`config.mk`:
```
export PLATFORM = asap7
export DESIGN_NAME = apu_bus_responder_flat
export DESIGN_NICKNAME = d
export VERILOG_FILES = /design/src/rtl/apu_bus_responder_if.sv /design/src/rtl/apu_bus_responder.sv /design/src/flat_wrapper.sv
export SDC_FILE = /design/constraint.sdc
export NUM_CORES = 1
export LEC_CHECK = 0
export BUFFER_PORTS_ARGS = -buffer_cell BUFx2_ASAP7_75t_R
export CAP_MARGIN = 20
export CORE_UTILIZATION = 40
export CORNER = BC
export CTS_BUF_LIST = BUFx8_ASAP7_75t_R
export CTS_CLUSTER_DIAMETER = 30
export DETAILED_ROUTE_END_ITERATION = 12
export HOLD_SLACK_MARGIN = 10.0
export PLACE_DENSITY = 0.75
export SYNTH_ARGS = -nofsm -noshare
export SYNTH_HDL_FRONTEND = slang
export SYNTH_SLANG_ARGS = --single-unit
```
`constraint.sdc`:
```
# times in ps, capacitances in fF
create_clock -name CLK -period 210 [get_ports CLK]
set_input_delay 42 -clock CLK [delete_from_list [all_inputs] [get_ports CLK]]
set_output_delay 42 -clock CLK [all_outputs]
set_load 1 [all_outputs]
```
`src/rtl/apu_bus_responder_if.sv`:
```
// CPU-bus and register-file signal bundle for the APU bus responder.
// The slave modport is the responder; the master modport is the CPU/pad plus register-file side.
interface apu_bus_responder_if;
  logic        M2;
  logic        RnW;
  logic [15:0] A;
  logic [7:0]  D_in;
  logic [7:0]  D_out;
  logic        D_oe;
  logic [4:0]  reg_sel;
  logic        reg_rd;
  logic        reg_wr;
  logic [7:0]  reg_wdata;
  logic [7:0]  reg_rdata;
  logic        bus_err;
  logic        clr_err;

  modport slave (
    input  M2, RnW, A, D_in, reg_rdata, clr_err,
    output D_out, D_oe, reg_sel, reg_rd, reg_wr, reg_wdata, bus_err
  );

  modport master (
    output M2, RnW, A, D_in, reg_rdata, clr_err,
    input  D_out, D_oe, reg_sel, reg_rd, reg_wr, reg_wdata, bus_err
  );
endinterface

```
`src/rtl/apu_bus_responder.sv`:
```
// APU register-file bus target: synchronizes M2, decodes the register window, issues
// single-cycle read/write strobes, drives read data while M2 is high, and aborts stuck cycles.
module apu_bus_responder #(
  parameter logic [15:0] BASE_ADDR   = 16'h4000,
  parameter logic [15:0] ADDR_MASK   = 16'hFFE0,
  parameter int unsigned SYNC_STAGES = 2,
  parameter int unsigned TIMEOUT     = 24
) (
  input logic                CLK,
  input logic                n_RES,
  apu_bus_responder_if.slave bus
);

  localparam int unsigned CntW = $clog2(TIMEOUT + 1);

  typedef enum logic [2:0] {
    StIdle,
    StRdReq,
    StRdDrive,
    StWrWait,
    StMiss,
    StAbort
  } state_e;

  state_e                 state_q, state_d;
  logic [SYNC_STAGES-1:0] sync_q;
  logic [SYNC_STAGES-1:0] vld_q;
  logic                   m2_d_q;
  logic                   armed_q, armed_d;
  logic [CntW-1:0]        cnt_q, cnt_d, cnt_inc;
  logic [4:0]             reg_sel_q, reg_sel_d;
  logic [7:0]             d_out_q, d_out_d;
  logic [7:0]             wdata_q, wdata_d;
  logic                   reg_wr_q, reg_wr_d;
  logic                   bus_err_q, bus_err_d;

  logic m2_s, rise, fall, hit, active, tmo;

  assign m2_s = sync_q[SYNC_STAGES-1];

  // Edges only count once a real low M2 has been seen after reset, so releasing reset
  // with M2 already high cannot fake a rise.
  assign armed_d = armed_q | (vld_q[SYNC_STAGES-1] & ~m2_s);
  assign rise    = armed_q & m2_s & ~m2_d_q;
  assign fall    = armed_q & ~m2_s & m2_d_q;

  assign hit     = ((bus.A & ADDR_MASK) == (BASE_ADDR & ADDR_MASK));
  assign active  = state_q inside {StRdReq, StRdDrive, StWrWait, StMiss};
  assign cnt_inc = cnt_q + 1'b1;
  assign tmo     = active & (cnt_inc == CntW'(TIMEOUT));

  always_ff @(posedge CLK or negedge n_RES) begin
    if (!n_RES) begin
      state_q   <= StIdle;
      sync_q    <= '0;
      vld_q     <= '0;
      m2_d_q    <= 1'b0;
      armed_q   <= 1'b0;
      cnt_q     <= '0;
      reg_sel_q <= '0;
      d_out_q   <= '0;
      wdata_q   <= '0;
      reg_wr_q  <= 1'b0;
      bus_err_q <= 1'b0;
    end else begin
      state_q   <= state_d;
      sync_q    <= {sync_q[SYNC_STAGES-2:0], bus.M2};
      vld_q     <= {vld_q[SYNC_STAGES-2:0], 1'b1};
      m2_d_q    <= m2_s;
      armed_q   <= armed_d;
      cnt_q     <= cnt_d;
      reg_sel_q <= reg_sel_d;
      d_out_q   <= d_out_d;
      wdata_q   <= wdata_d;
      reg_wr_q  <= reg_wr_d;
      bus_err_q <= bus_err_d;
    end
  end

  always_comb begin
    state_d   = state_q;
    cnt_d     = active ? cnt_inc : cnt_q;
    reg_sel_d = reg_sel_q;
    d_out_d   = d_out_q;
    wdata_d   = wdata_q;
    reg_wr_d  = 1'b0;
    bus_err_d = bus.clr_err ? 1'b0 : bus_err_q;

    unique case (state_q)
      StIdle: begin
        if (rise) begin
          cnt_d     = '0;
          reg_sel_d = bus.A[4:0];
          if (!hit) begin
            state_d = StMiss;
          end else if (bus.RnW) begin
            state_d = StRdReq;
          end else begin
            state_d = StWrWait;
          end
        end
      end
      StRdReq: begin
        // Register file answers by the end of the strobe cycle.
        d_out_d = bus.reg_rdata;
        state_d = fall ? StIdle : StRdDrive;
      end
      StRdDrive: begin
        if (fall) state_d = StIdle;
      end
      StWrWait: begin
        if (fall) begin
          wdata_d  = bus.D_in;
          reg_wr_d = 1'b1;
          state_d  = StIdle;
        end
      end
      StMiss: begin
        if (fall) state_d = StIdle;
      end
      StAbort: begin
        if (!m2_s) state_d = StIdle;
      end
      default: state_d = StIdle;
    endcase

    // A completed cycle wins over a timeout landing on the same edge; set beats clear.
    if (tmo && (state_d != StIdle)) begin
      state_d   = StAbort;
      reg_wr_d  = 1'b0;
      bus_err_d = 1'b1;
    end
  end

  assign bus.D_out     = d_out_q;
  assign bus.D_oe      = (state_q == StRdDrive);
  assign bus.reg_sel   = reg_sel_q;
  assign bus.reg_rd    = (state_q == StRdReq);
  assign bus.reg_wr    = reg_wr_q;
  assign bus.reg_wdata = wdata_q;
  assign bus.bus_err   = bus_err_q;

endmodule

```
`src/flat_wrapper.sv`:
```
// flat-port wrapper written by rule: the top's interface ports become plain ports
module apu_bus_responder_flat 
#(
  parameter logic [15:0] BASE_ADDR   = 16'h4000,
  parameter logic [15:0] ADDR_MASK   = 16'hFFE0,
  parameter int unsigned SYNC_STAGES = 2,
  parameter int unsigned TIMEOUT     = 24
)
  (CLK, n_RES, bus_M2, bus_RnW, bus_A, bus_D_in, bus_reg_rdata, bus_clr_err, bus_D_out, bus_D_oe, bus_reg_sel, bus_reg_rd, bus_reg_wr, bus_reg_wdata, bus_bus_err);
  apu_bus_responder_if bus_i ();
  input logic CLK;
  input logic n_RES;
  input wire logic [$bits(bus_i.M2)-1:0] bus_M2;
  input wire logic [$bits(bus_i.RnW)-1:0] bus_RnW;
  input wire logic [$bits(bus_i.A)-1:0] bus_A;
  input wire logic [$bits(bus_i.D_in)-1:0] bus_D_in;
  input wire logic [$bits(bus_i.reg_rdata)-1:0] bus_reg_rdata;
  input wire logic [$bits(bus_i.clr_err)-1:0] bus_clr_err;
  output wire logic [$bits(bus_i.D_out)-1:0] bus_D_out;
  output wire logic [$bits(bus_i.D_oe)-1:0] bus_D_oe;
  output wire logic [$bits(bus_i.reg_sel)-1:0] bus_reg_sel;
  output wire logic [$bits(bus_i.reg_rd)-1:0] bus_reg_rd;
  output wire logic [$bits(bus_i.reg_wr)-1:0] bus_reg_wr;
  output wire logic [$bits(bus_i.reg_wdata)-1:0] bus_reg_wdata;
  output wire logic [$bits(bus_i.bus_err)-1:0] bus_bus_err;
  assign bus_i.M2 = bus_M2;
  assign bus_i.RnW = bus_RnW;
  assign bus_i.A = bus_A;
  assign bus_i.D_in = bus_D_in;
  assign bus_i.reg_rdata = bus_reg_rdata;
  assign bus_i.clr_err = bus_clr_err;
  assign bus_D_out = bus_i.D_out;
  assign bus_D_oe = bus_i.D_oe;
  assign bus_reg_sel = bus_i.reg_sel;
  assign bus_reg_rd = bus_i.reg_rd;
  assign bus_reg_wr = bus_i.reg_wr;
  assign bus_reg_wdata = bus_i.reg_wdata;
  assign bus_bus_err = bus_i.bus_err;
  apu_bus_responder #(.BASE_ADDR(BASE_ADDR), .ADDR_MASK(ADDR_MASK), .SYNC_STAGES(SYNC_STAGES), .TIMEOUT(TIMEOUT)) u_core (.CLK(CLK), .n_RES(n_RES), .bus(bus_i));
endmodule
```
==> results of run 1 <==
[registers in the layout (all words and copies together), names as in the netlist]
register              flops
u_core.bus.D_out          8
u_core.bus.reg_wdata      8
u_core.bus.reg_sel        5
u_core.cnt_q              5
u_core.state_q            3
u_core.sync_q             2
u_core.vld_q              2
u_core.armed_q            1
u_core.bus.bus_err        1
u_core.bus.reg_wr         1
u_core.m2_d_q             1
[layer usage]
metal / wire (µm) / vias to the layer above / global-route usage [%]
M7: 0 / - / 0
M6: 0 / 0 / 0
M5: 20 / 0 / 2.41
M4: 53 / 21 / 3.35
M3: 186 / 93 / 9.72
M2: 174 / 933 / 12.6
M1: - / 708 / -
[layout make-up]
cell class / count / share of cell area [%]
tie: 38 / 4.94
clock buffer: 5 / 2.60
clock inverter: 1 / 0.173
timing repair buffer: 66 / 14.5
multi-input combinational: 91 / 26.3
tap: 56 / 4.86
sequential: 37 / 41.7
inverter: 37 / 4.90
[how the worst max path moves through the flow]
stage / from / endpoint
after floorplan: u_core.state_q[1] / u_core.cnt_q[4]
after global placement: bus_A[10] / u_core.state_q[2]
after detailed placement: bus_A[10] / u_core.state_q[2]
after CTS: u_core.state_q[0] / bus_reg_rd
after global routing: u_core.state_q[0] / bus_reg_rd
final: u_core.state_q[0] / bus_reg_rd
[power groups by stage]
stage	Sequential [mW]	Clock, mW	Combinational (mW)
after floorplan	0.323	0	0.147
after global placement	0.327	0	0.215
after detailed placement	0.327	0	0.217
after CTS	0.323	0.196	0.218
after global routing	0.326	0.202	0.228
final	0.323	0.192	0.216
[cells by family (layout without fill, tap and decap cells)]
| group | after synthesis | in the layout |
|---|---|---|
| DFF | 37 | 37 |
| buffers and inverters | 41 | 109 |
| other | 1 | 38 |
| and+or+nand+nor | 59 | 59 |
| xor gates and xnor gates | 3 | 3 |
| AOI/OAI and AO/OA | 29 | 29 |
[cell usage after synthesis (all sizes together)]
master	number
XNOR2	1
AO21	19
INV	37
OR5	2
XOR2	2
AND3	10
OA21	5
OR4	6
AND4	2
AO22	1
BUF	4
TIEHI	1
AO221	1
NAND2	6
OAI21	2
AND2	13
NAND3	1
DFFASRHQN	37
NOR2	10
OR2	4
OR3	4
NOR3	1
AOI211	1
[worst max-delay path: stages, from the launching register on]
cell,delay [ps]
DFFASRHQNx1,42
BUFx3,18
INVx1,12
AND3x1,22
BUFx2,16
[what timing repair did]
item,in CTS,in global routing
endpoints found under the setup margin,0,0
setup buffers,0,0
hold buffers,1,0
hold endpoints to repair,1,0
==> flow_summary.yaml, run 1 <==
floorplan:
  io_pins: 62
  die_area_um2: 97.7
  coreArea_um2: 59.2
  rows: 28
  die_h_um: 9.88
  start_util_pct: 42.0
  die_x_um: 9.88
placement:
  post-dp-hpwl_um: 343
  io_buffers: 61
  placed_area_um2: 32.6
  dp_cells: 324
  place_ws_ps: 6.83
  gp_congestion: 0.516
setup_path:
  rr_worst_depth: 5
  cp_max_fo: 5
  crit_path_end_kind: "output port"
  startpoint_type: "register"
  critPathArrivalTime_ps: 146
  path_class: "register to output port"
  rr_endpoint: "u_core.bus.reg_wdata[0]"
  critPathRequiredTime_ps: 168
  r2r-start: "u_core.state_q[2]"
  ff2ff_setup_slack_ps: 26
global_route:
  grt_pass1_vias: 1661
  grt_use_total_pct: 5.66
  grt_start_max_net_pins: 38
  grt_pass1_wl_um: 719
  grt_remaining_overflow: 0
synth:
  synth_seq_area_share_pct: 56.4
  synth.top_cell.area_share_pct: 56.4
  synth-simple-area-share_pct: 22.1
  synth_seq_cells: 37
  syn_area_um2: 24.9
  synth_area_per_cell_um2: 0.146
  syn_inst: 170
  yosysWarnings: 1
  synth_fa_ha_area_share_pct: 0
  synth.distinct_cells: 24
  synth-compound-area-share_pct: 11.6
  synth_top_area_cell: "DFFASRHQNx1"
  synth_comb_area_leader: "simple AND/OR/NAND/NOR gates"
  synth.area.top_cells: "DFFASRHQNx1, AO21x1, INVx1"
  synth_xor_xnor_area_share_pct: 1.99
clock_network:
  numCtsBuffers: 5
  clock_sinks: 37
  cts_tree: "built"
  clk_latency_ps: 35
  cts_resized: 0
  htreeDepth: 2
  clockRootBuffer: "BUFx8"
  clk_pin_slew_ps: 11
  cts.path.max_buffers: 2
finish:
  postLayoutCellArea_um2: 33.6
  multiInputGateArea_um2: 8.85
  layout.cells.most_common_list: "BUFx2, TIEHIx1, DFFASRHQNx1, INVx1, AO21x1"
  area_growth_pct: 35.2
  finalNonFillerCells: 331
  final_core_util_pct: 56.8
  layout-drive-gt1-share_pct: 36.0
  final_common_cell: "BUFx2"
  fillers: 307
  antennaDiodeCount: 0
  nets: 313
  regArea_um2: 14.0
routing:
  ant_nets: 0
  routed_wl_um: 435
  avgRoutedWirePerCell_um: 1.31
  num_vias: 1755
  first_pass_iters: 4
  drc: 0
  drt_iter0_drc: 44
  viasPerCell: 5.30
power:
  p_clk_share_pct: 26.2
  swShare_pct: 29.2
  peakVddDrop_mv: 6.03
  seqPwrFrac_pct: 44.2
  power.leakage_nw: 15.8
  p_per_area_mw_per_mm2: 21800
  p_switching_mw: 0.214
  p_comb_share_pct: 29.6
  intPower_mw: 0.518
  finalPower_mw: 0.731
sta:
  clock.fmax_ghz: 5.33
  slew_viol_final: 0
  worstMarginPinSlew_ps: 118
  hold_viol: 0
  finalHoldWorstSlack_ps: 17.3
  rsz0062_at_grt: "no"
  slew_headroom_pct: 63.1
  setup_violations: 0
  fin_skew_ps: 1.45
  worst_slack_ps: 22.3
  min_period_over_period_pct: 89.4
  final.min_clock_period_ps: 188
  tns_ps: 0
min_path:
  min_to: "u_core.sync_q[0]"
  hp-class: "input port to register"
  hold_path_startpoint: "bus_M2"
  worstHoldPathCells: 2
flow_run:
  maxCapViolations: 0
status:
  status: "finished clean"
(Power assumes the default switching activity.)
==> run 2, diff against run 1 <==
--- a/config.mk
+++ b/config.mk
@@ -7,13 +7,13 @@
 export LEC_CHECK = 0
 export BUFFER_PORTS_ARGS = -buffer_cell BUFx2_ASAP7_75t_R
 export CAP_MARGIN = 20
-export CORE_UTILIZATION = 40
+export CORE_UTILIZATION = 53
 export CORNER = BC
 export CTS_BUF_LIST = BUFx8_ASAP7_75t_R
 export CTS_CLUSTER_DIAMETER = 30
 export DETAILED_ROUTE_END_ITERATION = 12
 export HOLD_SLACK_MARGIN = 10.0
-export PLACE_DENSITY = 0.75
+export PLACE_DENSITY = 0.92
 export SYNTH_ARGS = -nofsm -noshare
 export SYNTH_HDL_FRONTEND = slang
 export SYNTH_SLANG_ARGS = --single-unit
==> flow_summary.yaml, run 2 (synthesis results as in run 1) <==
status:
  status: "finished clean"
clock_network:
  numCtsBuffers: 5
  clk_latency_ps: 36
  cts_tree: "built"
  clk_pin_slew_ps: 11
  clock_sinks: 37
  cts.path.max_buffers: 2
  cts_resized: 0
  htreeDepth: 2
  clockRootBuffer: "BUFx8"
sta:
  min_period_over_period_pct: 91.0
  slew_headroom_pct: 62.5
  worstMarginPinSlew_ps: 120
  rsz0062_at_grt: "no"
  tns_ps: 0
  slew_viol_final: 0
  setup_violations: 0
  worst_slack_ps: 18.9
  final.min_clock_period_ps: 191
  clock.fmax_ghz: 5.23
  finalHoldWorstSlack_ps: 17.3
  hold_viol: 0
  fin_skew_ps: 1.72
setup_path:
  r2r-start: "u_core.state_q[0]"
  ff2ff_setup_slack_ps: 24
  path_class: "register to output port"
  critPathArrivalTime_ps: 149
  crit_path_end_kind: "output port"
  rr_endpoint: "u_core.state_q[2]"
  critPathRequiredTime_ps: 168
  rr_worst_depth: 6
  critical_path.cell_chain: "BUFx3 -> INVx1 -> AND3x1 -> BUFx2"
  cp_slowest_cell: "DFFASRHQNx1"
  cp_max_fo: 5
  startpoint_type: "register"
  max_stage_delay_ps: 43
floorplan:
  die_area_um2: 78.3
  die_h_um: 8.85
  die_x_um: 8.85
  coreArea_um2: 45.9
  start_util_pct: 54.1
  rows: 25
  io_pins: 62
finish:
  final_common_cell: "BUFx2"
  nets: 312
  area_growth_pct: 34.2
  antennaDiodeCount: 0
  multiInputGateArea_um2: 8.85
  layout-drive-gt1-share_pct: 35.8
  fillers: 251
  layout.cells.most_common_list: "BUFx2, TIEHIx1, DFFASRHQNx1, INVx1, AO21x1"
  regArea_um2: 14.0
routing:
  ant_nets: 0
  avgRoutedWirePerCell_um: 1.42
  viasPerCell: 5.55
  routed_wl_um: 461
  first_pass_iters: 3
  num_vias: 1799
  drt_iter0_drc: 38
  drc: 0
min_path:
  hp-class: "input port to register"
  min_to: "u_core.sync_q[0]"
  hold_path_startpoint: "bus_M2"
  worstHoldPathCells: 2
power:
  peakVddDrop_mv: 4.79
  p_per_area_mw_per_mm2: 22000
  power.leakage_nw: 15.7
  finalPower_mw: 0.734
global_route:
  grt_start_max_net_pins: 38
  grt_pass1_vias: 1736
  grt_use_total_pct: 7.76
  grt_pass1_wl_um: 765
  grt_remaining_overflow: 0
placement:
  io_buffers: 61
  gp_congestion: 0.523
  post-dp-hpwl_um: 370
  place_ws_ps: 7.12
flow_run:
  maxCapViolations: 0
run 2: repair_timing:
action                    4_1_cts  5_1_grt
hold endpoints to repair        1        0
setup buffers                   0        0
hold buffers                    1        0
run 2: metal layers:
metal / vias to the layer above / wire, µm / track usage (%)
M1: 706 / - / -
M2: 949 / 154 / 15.7
M3: 121 / 216 / 15.1
M4: 23 / 71 / 4.42
M5: 0 / 18 / 3.01
M6: 0 / 0 / 0
M7: - / 0 / 0
run 2: power by group:
part           switching [mW]  internal, mW  leakage (nW)  total, mW
Sequential             0.0409         0.284          4.09      0.325
Combinational          0.0937         0.124          10.8      0.218
Clock                  0.0825         0.109         0.794      0.192
Total                   0.217         0.517          15.7      0.734
run 2: how the worst max path moves through the flow:
stage          slack [ps]               from           endpoint
2_1_floorplan          23  u_core.state_q[1]    u_core.cnt_q[4]
3_3_place_gp           10          bus_A[10]  u_core.state_q[2]
3_5_place_dp            7          bus_A[10]  u_core.state_q[2]
4_1_cts                18  u_core.state_q[0]         bus_reg_rd
5_1_grt                13  u_core.state_q[0]         bus_reg_rd
6_report               19  u_core.state_q[0]         bus_reg_rd
run 2: metrics by stage:
stage | area, µm² | instances | util (%)
CTS | 33.4 | 324 | 72.6
floorplan | 26.5 | 207 | -
finish | 33.4 | 324 | 72.6
detailed placement | 32.4 | 317 | 70.4
global placement | 32.4 | 317 | 70.4
global route | 33.4 | 324 | 72.6
run 2: final cells by class:
type                    count  share of cell area, %
well taps                  50                   4.37
clock inverters             1                  0.175
clock buffers               5                   2.62
tie cells                  38                   4.98
flip-flops and latches     37                   42.0
inverters                  37                   4.94
repair buffers             65                   14.3
multi-input cells          91                   26.5
run 2: critical path: cells and delay by family (launching register included):
family / cells / cell delay, ps
flip-flops: 1 / 43
buffers and inverters: 3 / 47
AND/OR/NAND/NOR: 1 / 23
==> run 3, diff against run 2 <==
--- a/config.mk
+++ b/config.mk
@@ -13,7 +13,7 @@
 export CTS_CLUSTER_DIAMETER = 30
 export DETAILED_ROUTE_END_ITERATION = 12
 export HOLD_SLACK_MARGIN = 10.0
-export PLACE_DENSITY = 0.92
+export PLACE_DENSITY = 0.83
 export SYNTH_ARGS = -nofsm -noshare
 export SYNTH_HDL_FRONTEND = slang
 export SYNTH_SLANG_ARGS = --single-unit
==> flow_summary.yaml, run 3 (synthesis results as in run 1) <==
clock_network:
  clockRootBuffer: "BUFx8"
  cts.path.max_buffers: 2
  htreeDepth: 2
  clock_sinks: 37
  clk_latency_ps: 36
  cts_tree: "built"
  post-cts-setup-buffers: 0
  numCtsBuffers: 5
  clk_pin_slew_ps: 11
finish:
  final_common_cell: "BUFx2"
  fillers: 239
  nets: 313
  layout.cells.most_common_list: "BUFx2, TIEHIx1, DFFASRHQNx1, INVx1, AO21x1"
  antennaDiodeCount: 0
  layout-drive-gt1-share_pct: 36.2
  finalNonFillerCells: 326
  area_growth_pct: 34.8
setup_path:
  critPathRequiredTime_ps: 168
  r2r-start: "u_core.state_q[2]"
  critPathArrivalTime_ps: 150
  path_class: "register to output port"
  startpoint_type: "register"
  ff2ff_setup_slack_ps: 26
  rr_endpoint: "u_core.bus.reg_wdata[0]"
  crit_path_end_kind: "output port"
  cp_max_fo: 5
  rr_worst_depth: 5
power:
  peakVddDrop_mv: 5.71
  p_per_area_mw_per_mm2: 22100
  seqPwrFrac_pct: 43.6
  p_switching_mw: 0.221
  p_comb_share_pct: 29.4
  swShare_pct: 29.8
  p_clk_share_pct: 27.0
  intPower_mw: 0.520
  power.leakage_nw: 15.8
min_path:
  hp-class: "input port to register"
  hold_path_startpoint: "bus_M2"
  worstHoldPathCells: 2
  min_to: "u_core.sync_q[0]"
status:
  status: "finished clean"
floorplan:
  die_x_um: 8.85
  die_area_um2: 78.3
  coreArea_um2: 45.9
  start_util_pct: 54.1
  io_pins: 62
  die_h_um: 8.85
  rows: 25
placement:
  dp_cells: 318
  io_buffers: 61
  gp_congestion: 0.547
  place_ws_ps: 8.01
  post-dp-hpwl_um: 357
sta:
  rsz0062_at_grt: "no"
  slew_viol_final: 0
  finalHoldWorstSlack_ps: 16.7
  slew_headroom_pct: 62.1
  fin_skew_ps: 2.11
  worstMarginPinSlew_ps: 121
  final.min_clock_period_ps: 192
  setup_violations: 0
  hold_viol: 0
  min_period_over_period_pct: 91.3
  tns_ps: 0
  worst_slack_ps: 18.2
  clock.fmax_ghz: 5.21
routing:
  ant_nets: 0
  viasPerCell: 5.57
  routed_wl_um: 440
  num_vias: 1817
  drt_iter0_drc: 43
  drc: 0
  avgRoutedWirePerCell_um: 1.35
  first_pass_iters: 3
global_route:
  grt_start_max_net_pins: 38
  grt_remaining_overflow: 0
  grt_pass1_wl_um: 764
  grt_use_total_pct: 7.72
  grt_pass1_vias: 1762
flow_run:
  maxCapViolations: 0
-- run 3: cell count changes in the layout (fill, tap and decap cells not counted), sizes merged --
cell and delta:
BUF +1, INV +1
-- run 3: routing by layer --
metal	share of wire, %	up-vias	global-route usage (%)	routed length, µm
M3	47	119	15.1	207
M6	0	0	0	0
M5	4.3	0	3.13	19
M4	13	28	3.73	57
M2	35	961	15.9	156
M7	0	-	0	0
M1	-	709	-	-
-- run 3: power groups by stage --
stage,Combinational [mW],Sequential [mW],Clock (mW)
after global placement,0.215,0.326,0
after CTS,0.219,0.323,0.202
after detailed placement,0.218,0.327,0
after floorplan,0.147,0.323,0
final,0.218,0.323,0.200
after global routing,0.230,0.327,0.210
-- run 3: worst max-delay path by stage --
stage,from,endpoint,slack (ps)
3_5_place_dp,bus_A[10],u_core.state_q[2],8
2_1_floorplan,u_core.state_q[1],u_core.cnt_q[4],23
4_1_cts,u_core.state_q[0],bus_reg_rd,17
5_1_grt,u_core.state_q[0],bus_reg_rd,12
6_report,u_core.state_q[0],bus_reg_rd,18
3_3_place_gp,bus_A[10],u_core.state_q[2],10
-- run 3: timing repair --
action / in CTS / in global routing
hold buffers: 1 / 0
resized for setup: 0 / 0
hold endpoints to repair: 1 / 0
-- run 3: through the flow --
stage	area, µm²	total power [mW]	utilization [%]
2_1_floorplan	26.5	0.470	-
3_3_place_gp	32.4	0.542	70.6
3_5_place_dp	32.4	0.545	70.6
4_1_cts	33.5	0.744	73.0
5_1_grt	33.5	0.767	73.0
6_report	33.5	0.741	73.0
-- run 3: final cells by class --
| class | count | area [µm²] | area share, % |
|---|---|---|---|
| inverter | 37 | 1.65 | 4.92 |
| clock buffer | 5 | 0.875 | 2.61 |
| tie | 38 | 1.66 | 4.96 |
| timing repair buffer | 66 | 4.87 | 14.5 |
| multi-input combinational | 91 | 8.85 | 26.4 |
| sequential | 37 | 14.0 | 41.8 |
| clock inverter | 2 | 0.131 | 0.391 |
| tap | 50 | 1.46 | 4.35 |
-- run 3: worst max-delay path, cell delays in order (launching register included) --
cell         delay [ps]
DFFASRHQNx1          43
BUFx3                19
INVx1                12
AND3x1               23
BUFx2                16
